**src/rtl/rf_write_arbiter.sv**
```systemverilog
// Arbitrates the register file's single write port between the ALU writeback (A)
// and the load/mul-div writeback (B): fixed priority to A with forced B grants.
module rf_write_arbiter #(
    parameter int MAX_WAIT = 4,
    parameter int CNT_W    = 16
) (
    input  logic             clk,
    input  logic             reset,
    input  logic             aValid,
    input  logic [4:0]       aRd,
    input  logic [31:0]      aData,
    output logic             aReady,
    input  logic             bValid,
    input  logic [4:0]       bRd,
    input  logic [31:0]      bData,
    output logic             bReady,
    output logic             writeEnable,
    output logic [4:0]       rd,
    output logic [31:0]      data,
    output logic             forcedB,
    output logic [CNT_W-1:0] conflictCount
);

    typedef enum logic {
        NORMAL  = 1'b0,
        FORCE_B = 1'b1
    } state_t;

    state_t     state, state_next;
    logic [3:0] wait_cnt, wait_next;
    logic       a_xfer, b_xfer;

    // NOTE: every always_comb output gets a default first so no path leaves it
    // unassigned, which would otherwise infer a latch.
    always_comb begin
        aReady     = 1'b0;
        bReady     = 1'b0;
        state_next = state;
        wait_next  = wait_cnt;

        if (!reset) begin
            case (state)
                NORMAL: begin
                    aReady = aValid;
                    bReady = bValid && !aValid;
                end
                FORCE_B: bReady = bValid;
                default: ;
            endcase
        end

        if (!bValid || bReady) wait_next = 4'd0;
        else                   wait_next = wait_cnt + 4'd1;

        case (state)
            NORMAL: begin
                // The losing cycle that brings the count to MAX_WAIT arms the forced grant.
                if (bValid && !bReady && (wait_cnt + 4'd1 == 4'(MAX_WAIT))) begin
                    state_next = FORCE_B;
                    wait_next  = 4'd0;
                end
            end
            // FORCE_B lasts one cycle: either B transfers or B dropped its request.
            FORCE_B: state_next = NORMAL;
            default: state_next = NORMAL;
        endcase
    end

    assign a_xfer  = aValid && aReady;
    assign b_xfer  = bValid && bReady;
    assign forcedB = (state == FORCE_B);

    // NOTE: sequential state uses non-blocking assignments so every register
    // samples pre-edge values regardless of statement order.
    always_ff @(posedge clk) begin
        if (reset) begin
            state    <= NORMAL;
            wait_cnt <= 4'd0;
        end else begin
            state    <= state_next;
            wait_cnt <= wait_next;
        end
    end

    // Registered write port: rd/data hold on idle cycles, x0 writes are swallowed.
    always_ff @(posedge clk) begin
        if (reset) begin
            writeEnable <= 1'b0;
            rd          <= 5'd0;
            data        <= 32'd0;
        end else if (a_xfer) begin
            writeEnable <= (aRd != 5'd0);
            rd          <= aRd;
            data        <= aData;
        end else if (b_xfer) begin
            writeEnable <= (bRd != 5'd0);
            rd          <= bRd;
            data        <= bData;
        end else begin
            writeEnable <= 1'b0;
        end
    end

    always_ff @(posedge clk) begin
        if (reset) begin
            conflictCount <= '0;
        end else if (aValid && bValid && (conflictCount != {CNT_W{1'b1}})) begin
            conflictCount <= conflictCount + CNT_W'(1);
        end
    end

endmodule

```
**config.mk**
```make
export PLATFORM = ihp-sg13g2
export DESIGN_NAME = rf_write_arbiter
export DESIGN_NICKNAME = d
export VERILOG_FILES = /design/src/rtl/rf_write_arbiter.sv
export SDC_FILE = /design/constraint.sdc
export NUM_CORES = 1
export LEC_CHECK = 0
export ABC_AREA = 1
export BUFFER_PORTS_ARGS = -buffer_cell sg13g2_buf_2
export CORE_MARGIN = 35
export CORE_UTILIZATION = 46
export CTS_BUF_LIST = sg13g2_buf_4 sg13g2_buf_8
export DETAILED_ROUTE_END_ITERATION = 16
export PLACE_DENSITY = 0.79
export SLEW_MARGIN = 25
export SYNTH_ARGS = -nofsm -noshare
export SYNTH_HDL_FRONTEND = slang
export SYNTH_SLANG_ARGS = --single-unit
```
**constraint.sdc**
```tcl
create_clock -name clk -period 1.25 [get_ports clk]
set_clock_uncertainty 0.1 [all_clocks]
set_input_delay 0.125 -clock clk [delete_from_list [all_inputs] [get_ports clk]]
set_output_delay 0.125 -clock clk [all_outputs]
set_load 0.05 [all_outputs]
```
# ---- Word level (Yosys, flattened, before mapping)
# Index checks and enable logic that the tools add are counted.
dict set report classes {
  add_sub_neg 2
  eq_ne 2
  n_mux 15
  n_bitwise 1
  n_reduce_logical 14
}
# op count
set op_table {}
lappend op_table {{2-to-1 mux 32 bit} 2}
lappend op_table {{adder 16 x 1 -> 16 bit (second input constant)} 1}
lappend op_table {{!= test 16 bit (second input constant)} 1}
lappend op_table {{2-to-1 mux 4 bit} 3}
lappend op_table {{2-to-1 mux 5 bit} 2}
lappend op_table {{nonzero test 5 bit} 2}
lappend op_table {{logical AND 1 bit} 7}
lappend op_table {{2-to-1 mux 1 bit} 6}
lappend op_table {{adder 4 x 1 -> 4 bit (second input constant)} 1}
lappend op_table {{equality test 4 x 3 -> 1 bit (second input constant)} 1}
lappend op_table {{one-hot mux 1 bit (2 select lines)} 2}
lappend op_table {{zero test 1 bit} 3}
lappend op_table {{nonzero test 2 bit} 1}
lappend op_table {{logical OR 1 bit} 1}
lappend op_table {{inverter 1 bit} 1}
dict set report totals {
  ff_bits 59
  input_bits 78
  out_inout_bits 57
  wordCells 40
}

# ---- Logic depth before layout (Yosys ltp)
# Gate-level depths: netlist (run 1).
dict set report depth {
  depth_word 9
  mapped_depth 10
  depth_no_buf 10
}

# ---- Worst setup path after synthesis (run 1)
# Ideal clock, no wire load.
dict set report synth_path {
  kind {register -> register}
  startpoint {register conflictCount[0]}
  endpoint {register conflictCount[9]}
  setup_ps 120
  arrival_ps 1357
  t_required_ps 1030
  setup_slack_ps -327
  path_stages_with_launch 11
  n_path_buf 2
  path_cell_list {dfrbpq_1 -> nand2_2 -> nor3_2 -> nand4_1 -> nor3_1 -> nand4_1 -> buf_4 -> buf_8 -> nand3_1 -> nand2_1 -> nor2_1}
}
dict set report synth_via {
  elab_chain_cells 2
  word_cells_on_any_way 3
}
# item line_no
set synth_rtl {}
lappend synth_rtl {{start, declared} 21} ;# output logic [CNT_W-1:0] conflictCount
lappend synth_rtl {{start signal, assigned} 108} ;# conflictCount <= conflictCount + CNT_W'(1);
lappend synth_rtl {{branches (longest 2 deep; another with adder 16 x 1 -> 16 bit)} -}
# Parallel ways; which one is timed is not known.
# A chain may end at the register's enable or synchronous reset.

# ---- Worst setup path in the final report (run 1)
dict set report layout_path {
  startpoint {register conflictCount[1]}
  endpoint {register conflictCount[10]}
}
# Same word-level chain as after synthesis.

==> run metrics, run 1 <==
CTS Root Cell=buf_4; Tmin final=1.393 ns; H-tree depth=4; Die W=179.6 um; vias=slightly below 4000; Crit. Startpoint=conflictCount[1]; DRC viols=0; CP max stage cell=dfrbpq_2; Worst IR Drop VDD=8.647 mV; RSZ-0062 raised after global routing=true; Rel. slew slack=about nine tenths; most frequent cells in the layout=144 x buf_2, 78 x a21oi_1, 76 x dlygate4sd3_1; post-synthesis sequential area ratio=around 52%; num rows=28; Core Util, Final=between 80% and 90%; post-DR vias/cell=about 5.5; clk slew on worst S/H paths=0.03 ns; instance count on the critical path=11; Largest delay share family, worst path=simple AND/OR/NAND/NOR gates; antenna violations before repair=0; number of max-cap violations=0; post-synthesis instance total=364; Max Slew Vio Count=0; Setup WS pre-CTS=-0.09709 ns; Ys Warns=1; detailed placement HPWL=13520 um; status=finished, violations left; leak pwr=0.2311 uW; Die Area=about 32000 um^2; crit path to=conflictCount[10]; max incr delay on CP=0.19 ns; Post-Syn Area=5530 um^2; 1st-pass router iterations=4; GR Overflow Total=0; setup slack after layout=-0.1432 ns; WL/cell=29.44 um; Detailed Route WL=20780 um; failing checks=fanout limit, setup timing; n_taps=0; final hold violations=0; crit path cell chain=nand2_2 -> nor3_2 -> nand4_1 -> buf_2 -> nor2_2 -> nand2_2 -> nor2_2 -> nand2_2 -> nor2b_1 -> nor2b_1 -> nor2_1; Layout Area Growth over Synthesis=70.21%; Ant. Diodes=0; Final ANT Viol Nets=0; layout cell share with drive strength beyond 1=between 20 and 30%; clk buf depth=2; Core Area=11580 um^2; total CTS buffers=17; Setup TNS=-1.842 ns; reg2reg start=conflictCount[1]; Total GRT Usage=roughly 8.6%; worst slew pin tran=0.2056 ns; Worst Hold Class=in -> reg; CTS tree=built; Initial Util=47.74%; first-pass GRT wire length=around 30000 um; largest net degree at the start of global routing=17; Boundary Pins=135; Cell Pwr Density=552.2 nW/um^2; number of global-route vias before repair=3874; max-fanout violation count=1; critical path data arrival time=around 1.5 ns; Top cell by count, worst path=nand2_2; placed cells=594; CP Capture Type=register; period utilisation layout=111.5%; syn_area_per_cell=around 15 um^2; Tot Pwr=between 5000 and 6000 uW; Sink Count=59; type of origin of the critical path=register; WP data required=1.36 ns; Register-to-Register Path Depth=11; Bufs and invs on worst path=1; Reg2Reg Setup Slack=-0.14 ns; Layout Nets=771; GP Congestion=~0.59; final setup fails=16; worst reg2reg path endpoint=conflictCount[10]; most common cell after layout, fill and taps aside=buf_2; worst skew pair latency=0.33 ns; Worst Path Max Fanout=4; PortBufs=134; Fmax=approximately 700 MHz; critical path class=reg -> reg; die height=179.6 um; Yosys reg bits=59; Layout Cells excl Fill=approximately 710; Distinct cells, synth=24; initial drt markers=230
[cell families after synthesis]
kind of cell              count (synthesis)  share of synthesized area (%)
AOI/OAI and AO/OA                       122                          20.01
xor gates and xnor gates                  4                          1.050
buffers and inverters                    46                          6.037
DFF                                      59                          52.26
other                                     1                         0.1312
and+or+nand+nor                         132                          20.51
[per-layer routing]
layer   vias up  GRT usage (%)  wire length, um
Metal1     1883              -                -
Metal2     1789          22.64            10980
Metal3      219          12.13             8193
Metal4        0         0.6932             1613
Metal5        -              0                0
[tightest hold or removal path, stage by stage]
cell,delay (ns)
buf_2,0.06
inv_1,0.06
buf_1,0.14
nand2_2,0.06
nor2_2,0.03
[state kept, by name, indices dropped and copies added (netlist names)]
| name | cells |
|---|---|
| data | 32 |
| conflictCount | 16 |
| rd | 5 |
| wait_cnt | 4 |
| forcedB | 1 |
| writeEnable | 1 |
[report_power, final]
part	total, uW	switching (uW)	internal (uW)
Combinational	858	485	372
Clock	1610	611	999
Sequential	2730	44.5	2690
Total	5200	1140	4060
[layout make-up]
cell class	instances	area (um^2)
multi-input cells	258	2391
fillers	423	2170
inverters	22	125.2
clock inverters	15	81.65
repair buffers	276	3095
clock buffers	17	391.9
tie cells	59	428.2
flip-flops and latches	59	2899
[worst min-delay path by stage]
stage,startpoint,to,slack [ns],cells after the start
after global placement,wait_cnt[0],wait_cnt[0],0.16,1
final,reset,conflictCount[2],0.07,5
after CTS,reset,writeEnable,0.05,6
after detailed placement,wait_cnt[0],wait_cnt[0],0.17,1
after global routing,reset,conflictCount[2],0.08,5
after floorplan,reset,conflictCount[0],0.08,1
[timing repair]
item,4_1_cts,5_1_grt
setup endpoints to repair,17,19
hold buffers,76,0
resized for setup,22,10
endpoints found under the hold margin,46,0
pin swaps,2,4
setup buffers,3,2
[synth_stat cells (all sizes together)]
cell type | instances | share of area (%)
inv | 22 | 2.2
a21oi | 83 | 14
o21ai | 39 | 6.4
nor2b | 45 | 7.4
nand2 | 37 | 5.1
xnor2 | 2 | 0.52
dfrbpq | 59 | 52
nor4 | 3 | 0.59
nand2b | 4 | 0.66
nor2 | 22 | 3.0
nor3 | 6 | 1.1
tiehi | 1 | 0.13
nand4 | 3 | 0.59
buf | 24 | 3.9
xor2 | 2 | 0.52
and2 | 1 | 0.16
nand3 | 11 | 1.8
[metrics by stage]
| step | hold slack (ns) | area, um^2 |
|---|---|---|
| after floorplan | 0.07768 | 5966 |
| after global placement | 0.1577 | 7526 |
| after detailed placement | 0.1709 | 7526 |
| after CTS | 0.04666 | 9359 |
| after global routing | 0.07558 | 9413 |
| final | 0.06983 | 9413 |
(Power assumes the default switching activity.)
==> run 2, diff against run 1 <==
- CORE_ASPECT_RATIO: unset -> 1.75
- CORE_UTILIZATION: 46 -> 55
- PLACE_DENSITY: 0.79 -> 0.89
- clock period: 1.25 -> 1.8 ns (I/O delays scaled with it)
==> run metrics, run 2 (same netlist as run 1, synthesis figures left out) <==
Clock Power Share=30.5%; RSZ-0062 raised after global routing=false; Core Area=9685 um^2; Fmax=just under 600 MHz; worst slew pin tran=~0.25 ns; max incr delay on CP=0.40 ns; Sink Count=59; first-pass GRT wire length=28770 um; status=finished, violations left; placed inst area=7201 um^2; CP Capture Type=register; Layout Area Growth over Synthesis=52.10%; Worst IR Drop VDD=4.302 mV; detailed placement HPWL=13390 um; die height=202.7 um; Register-to-Register Path Depth=8; WL Metal4=1629 um; Boundary Pins=~140; register share of total power=54.1%; DRT Metal2 WL=10330 um; Die W=between 100 and 150 um; max-fanout violation count=1; critical path data arrival time=1.80 ns; leak pwr=between 0.15 and 0.2 uW; num rows=34; critical path class=in -> reg; Reg2Reg Setup Slack=0.20 ns; n_taps=0; Rel. slew slack=90.04%; final non-filler cell area=~8400 um^2; number of global-route vias before repair=3581; H-tree depth=4; layout cell share with drive strength beyond 1=25.79%; GR Overflow Total=0; Worst Path Max Fanout=8; failing checks=fanout limit; Die Area=29550 um^2; CTS tree=built; post-DR vias/cell=5.928; Core Util, Final=86.85%; Initial Util=57.10%; top flop regs=data: 32 flops, conflictCount: 16 flops, rd: 5 flops; GP Congestion=0.6002; CTS Root Cell=buf_4; final setup fails=0; Biggest register=data; WP data required=1.91 ns; clk buf depth=2; reg2reg start=forcedB; hold path startpoint=aData[3]; Ant. Diodes=0; most frequent cells in the layout=138 x buf_2, 83 x a21oi_1, 59 x dfrbpq_1, 59 x tiehi, 48 x dlygate4sd3_1; largest net degree at the start of global routing=17; antenna violations before repair=0; vias=3770; Sw Pwr=756.3 uW; crit path cell chain=dlygate4sd3_1 -> buf_2 -> inv_2 -> nand2_1 -> buf_2 -> buf_1 -> nor2b_1 -> a21oi_1 -> dlygate4sd3_1 -> a21oi_1; Max Slew Vio Count=0; Comb pwr share=15.4%; Tot Pwr=about 3500 uW; worst skew pair latency=0.33 ns; Hold Path End=data[3]; clk slew on worst S/H paths=0.03 ns; worst reg2reg path endpoint=data[15]; WL/cell=between 30 and 40 um; Largest register FFs=32; 1st-pass router iterations=5; PortBufs=134; Setup TNS=0 ns; DRC viols=0; FILL cells=286; DR WL Metal3=just over 8000 um; hold path depth=4; CP max stage cell=dlygate4sd3_1; Tmin final=1.692 ns; number of max-cap violations=0; Final ANT Viol Nets=0; initial drt markers=between 400 and 500; total CTS buffers=17; type of origin of the critical path=input pin; Layout Nets=711; final hold violations=0; most common cell after layout, fill and taps aside=buf_2; Cell Pwr Density=416.8 nW/um^2; Detailed Route WL=20210 um; Worst Hold Class=in -> reg; Switching Share=21.57%; cell-internal power=approximately 2700 uW; period utilisation layout=93.99%; Total GRT Usage=9.065%
-- run 2: layer usage --
metal | global-route usage [%] | up-vias | share of wire (%)
Metal2 | 23.50 | 1774 | 51
Metal4 | 0.9360 | 2 | 8.1
Metal1 | - | 1750 | -
Metal3 | 12.97 | 244 | 41
Metal5 | 0 | - | 0.099
-- run 2: cell type report --
type	instances	area [um^2]	share of cell area, %
clock buffers	17	391.9	4.659
clock inverters	5	27.22	0.3236
inverters	22	121.6	1.445
multi-input cells	258	2299	27.33
flip-flops and latches	59	2890	34.36
tie cells	59	428.2	5.091
repair buffers	216	2253	26.79
-- run 2: stage by stage --
step	setup slack, ns	hold slack, ns	std cells
floorplan	0.2231	0.1327	422
global placement	0.2871	0.1555	566
detailed placement	0.2337	0.1590	566
CTS	0.1185	0.0002865	635
global route	0.03605	0.009548	636
finish	0.1082	0.01012	636
-- run 2: repair_timing --
| action | CTS | global route |
|---|---|---|
| setup buffers | 0 | 0 |
| hold endpoints to repair | 44 | 1 |
| hold buffers | 47 | 1 |
| setup endpoints to repair | 0 | 5 |
| gates resized for setup | 0 | 4 |
-- run 2: worst max-delay path by stage --
stage,to,startpoint,cells after the start,slack [ns]
floorplan,conflictCount[9],conflictCount[0],10,0.22
global placement,conflictCount[2],conflictCount[0],10,0.29
detailed placement,conflictCount[3],conflictCount[0],10,0.23
CTS,data[27],reset,10,0.12
global route,conflictCount[2],conflictCount[0],10,0.04
finish,data[15],reset,10,0.11
-- run 2: worst max-delay path, delay by kind of cell --
family / cells / cell delay (ns)
AND/OR/NAND/NOR: 2 / 0.22
AO/OA/AOI/OAI: 2 / 0.13
buffers and inverters: 6 / 1.26
-- run 2: power groups by stage --
stage / registers (uW) / clock network [uW] / logic, uW
6_report: 1900 / 1070 / 541
5_1_grt: 1900 / 1130 / 571
4_1_cts: 1890 / 1070 / 506
3_5_place_dp: 1910 / 0 / 436
3_3_place_gp: 1910 / 0 / 426
2_1_floorplan: 2030 / 0 / 145
==> run 3, diff against run 2 <==
- CAP_MARGIN: unset -> 20
- CORE_ASPECT_RATIO: 1.75 -> 1.2
==> run metrics, run 3 (same netlist as run 1, synthesis figures left out) <==
failing checks=fanout limit; most frequent cells in the layout=138 x buf_2, 83 x a21oi_1, 59 x dfrbpq_1, 59 x tiehi, 46 x dlygate4sd3_1; number of global-route vias before repair=3615; Total GRT Usage=a little under a tenth; Worst Path Max Fanout=8; GP Congestion=0.6031; Layout Nets=713; antenna violations before repair=0; RSZ-0062 raised after global routing=false; final hold violations=0; Multi-input gate area=2302 um^2; Max Slew Vio Count=0; CTS tree=built; H-tree depth=4; status=finished, violations left; Biggest register=data; Boundary Pins=135; GR Overflow Total=0; Largest register FFs=32; CP Capture Type=register; Setup Fix Bufs, Post-CTS=0; Sequential cell area=2890 um^2; Die Area=a little under 30000 um^2; detailed placement HPWL=13170 um; Sink Count=59; DRC viols=0; WP data required=around 1.9 ns; Detailed Route WL=around 20000 um; Largest delay share family, worst path=buffers and inverters; type of origin of the critical path=input pin; Cell Pwr Density=416.3 nW/um^2; Core Util, Final=a little under 90%; max incr delay on CP=0.42 ns; CTS Root Cell=buf_4; Worst IR Drop VDD=3.459 mV; most common cell after layout, fill and taps aside=buf_2; Initial Util=57.29%; final setup fails=0; critical path class=in -> reg; die height=179.8 um; Rel. slew slack=91.23%; PortBufs=134; num rows=28; Fin Hold WS=0.02242 ns; FILL cells=276; Core Area=9653 um^2; final non-filler cell area=8441 um^2; vias=3813; max-fanout violation count=1; layout cell share with drive strength beyond 1=26.18%; Fmax=573.6 MHz; leak pwr=about 0.16 uW; critical path data arrival time=1.84 ns; crit path cell chain=dlygate4sd3_1 -> buf_2 -> inv_1 -> nand2_2 -> buf_4 -> buf_2 -> nor2b_1 -> a21oi_1 -> dlygate4sd3_1 -> a21oi_1; number of max-cap violations=0; post-DR vias/cell=5.976; clk buf depth=2; total CTS buffers=17; Worst Hold Class=in -> reg; clk slew on worst S/H paths=about 0.030 ns; top flop regs=data: 32 flops, conflictCount: 16 flops, rd: 5 flops; Tmin final=1.743 ns; worst slew pin tran=0.2200 ns; WL/cell=31.68 um; first-pass GRT wire length=28840 um; Setup TNS=0 ns; worst skew pair latency=0.33 ns; CP max stage cell=dlygate4sd3_1; largest net degree at the start of global routing=17; Final ANT Viol Nets=0; Die W=between 150 and 200 um; n_taps=0; Layout Area Growth over Synthesis=52.62%; initial drt markers=339; Bufs and invs on worst path=6; placed inst area=just over 7000 um^2; Ant. Diodes=0; period utilisation layout=between 90% and 100%; 1st-pass router iterations=5
==> run 3: changes by cell type in the layout (fill, tap and decap cells not counted) <==
| cell | change |
|---|---|
| nand2_1 | -1 |
| buf_8 | +1 |
| buf_4 | +2 |
| buf_1 | +1 |
| nand2_2 | +1 |
| inv_2 | -1 |
| dlygate4sd3_1 | -2 |
| inv_1 | +1 |
==> run 3: routing by layer <==
layer | routed length, um | GRT usage [%] | vias up
Metal5 | 17 | 0.01214 | -
Metal1 | - | - | 1764
Metal4 | 2216 | 1.403 | 6
Metal2 | 10180 | 25.01 | 1769
Metal3 | 7801 | 12.83 | 274
==> run 3: timing repair <==
item,CTS,global route
endpoints found under the hold margin,46,1
setup endpoints to repair,0,5
hold buffers,45,1
resized for setup,0,4
==> run 3: layout make-up <==
cell class | instances | area share [%]
clock buffers | 17 | 4.643
flip-flops and latches | 59 | 34.24
tie cells | 59 | 5.073
inverters | 22 | 1.419
repair buffers | 218 | 27.02
clock inverters | 5 | 0.3224
multi-input cells | 258 | 27.28
==> run 3: report_power, final <==
part           switching [uW]  total [uW]  internal, uW
combinational             330         543           212
clock                     397        1070           677
sequential               33.9        1900          1860
==> run 3: path summary, 6_finish.rpt <==
check	startpoint	endpoint	slack [ns]	depth (start not counted)
max	reset	data[28]	0.06	10
min	aData[12]	data[12]	0.02	4
max reg2reg	forcedB	data[28]	0.11	8
min reg2reg	wait_cnt[0]	wait_cnt[0]	0.17	1
==> run 3: stage by stage <==
stage          total power, uW  std cells  worst slack (ns)
2_1_floorplan             2170        422            0.2231
3_3_place_gp              2335        570            0.3011
3_5_place_dp              2349        570            0.1669
4_1_cts                   3465        637            0.1288
5_1_grt                   3611        638          0.007465
6_report                  3514        638           0.05654
==> run 3: worst register-to-register path: cells and delay by family (launching register included) <==
kind                   cells  stage delay [ns]
AND/OR/NAND/NOR            3             0.41
AO/OA/AOI/OAI              2             0.17
buffers and inverters      3             0.69
flip-flops                 1             0.19
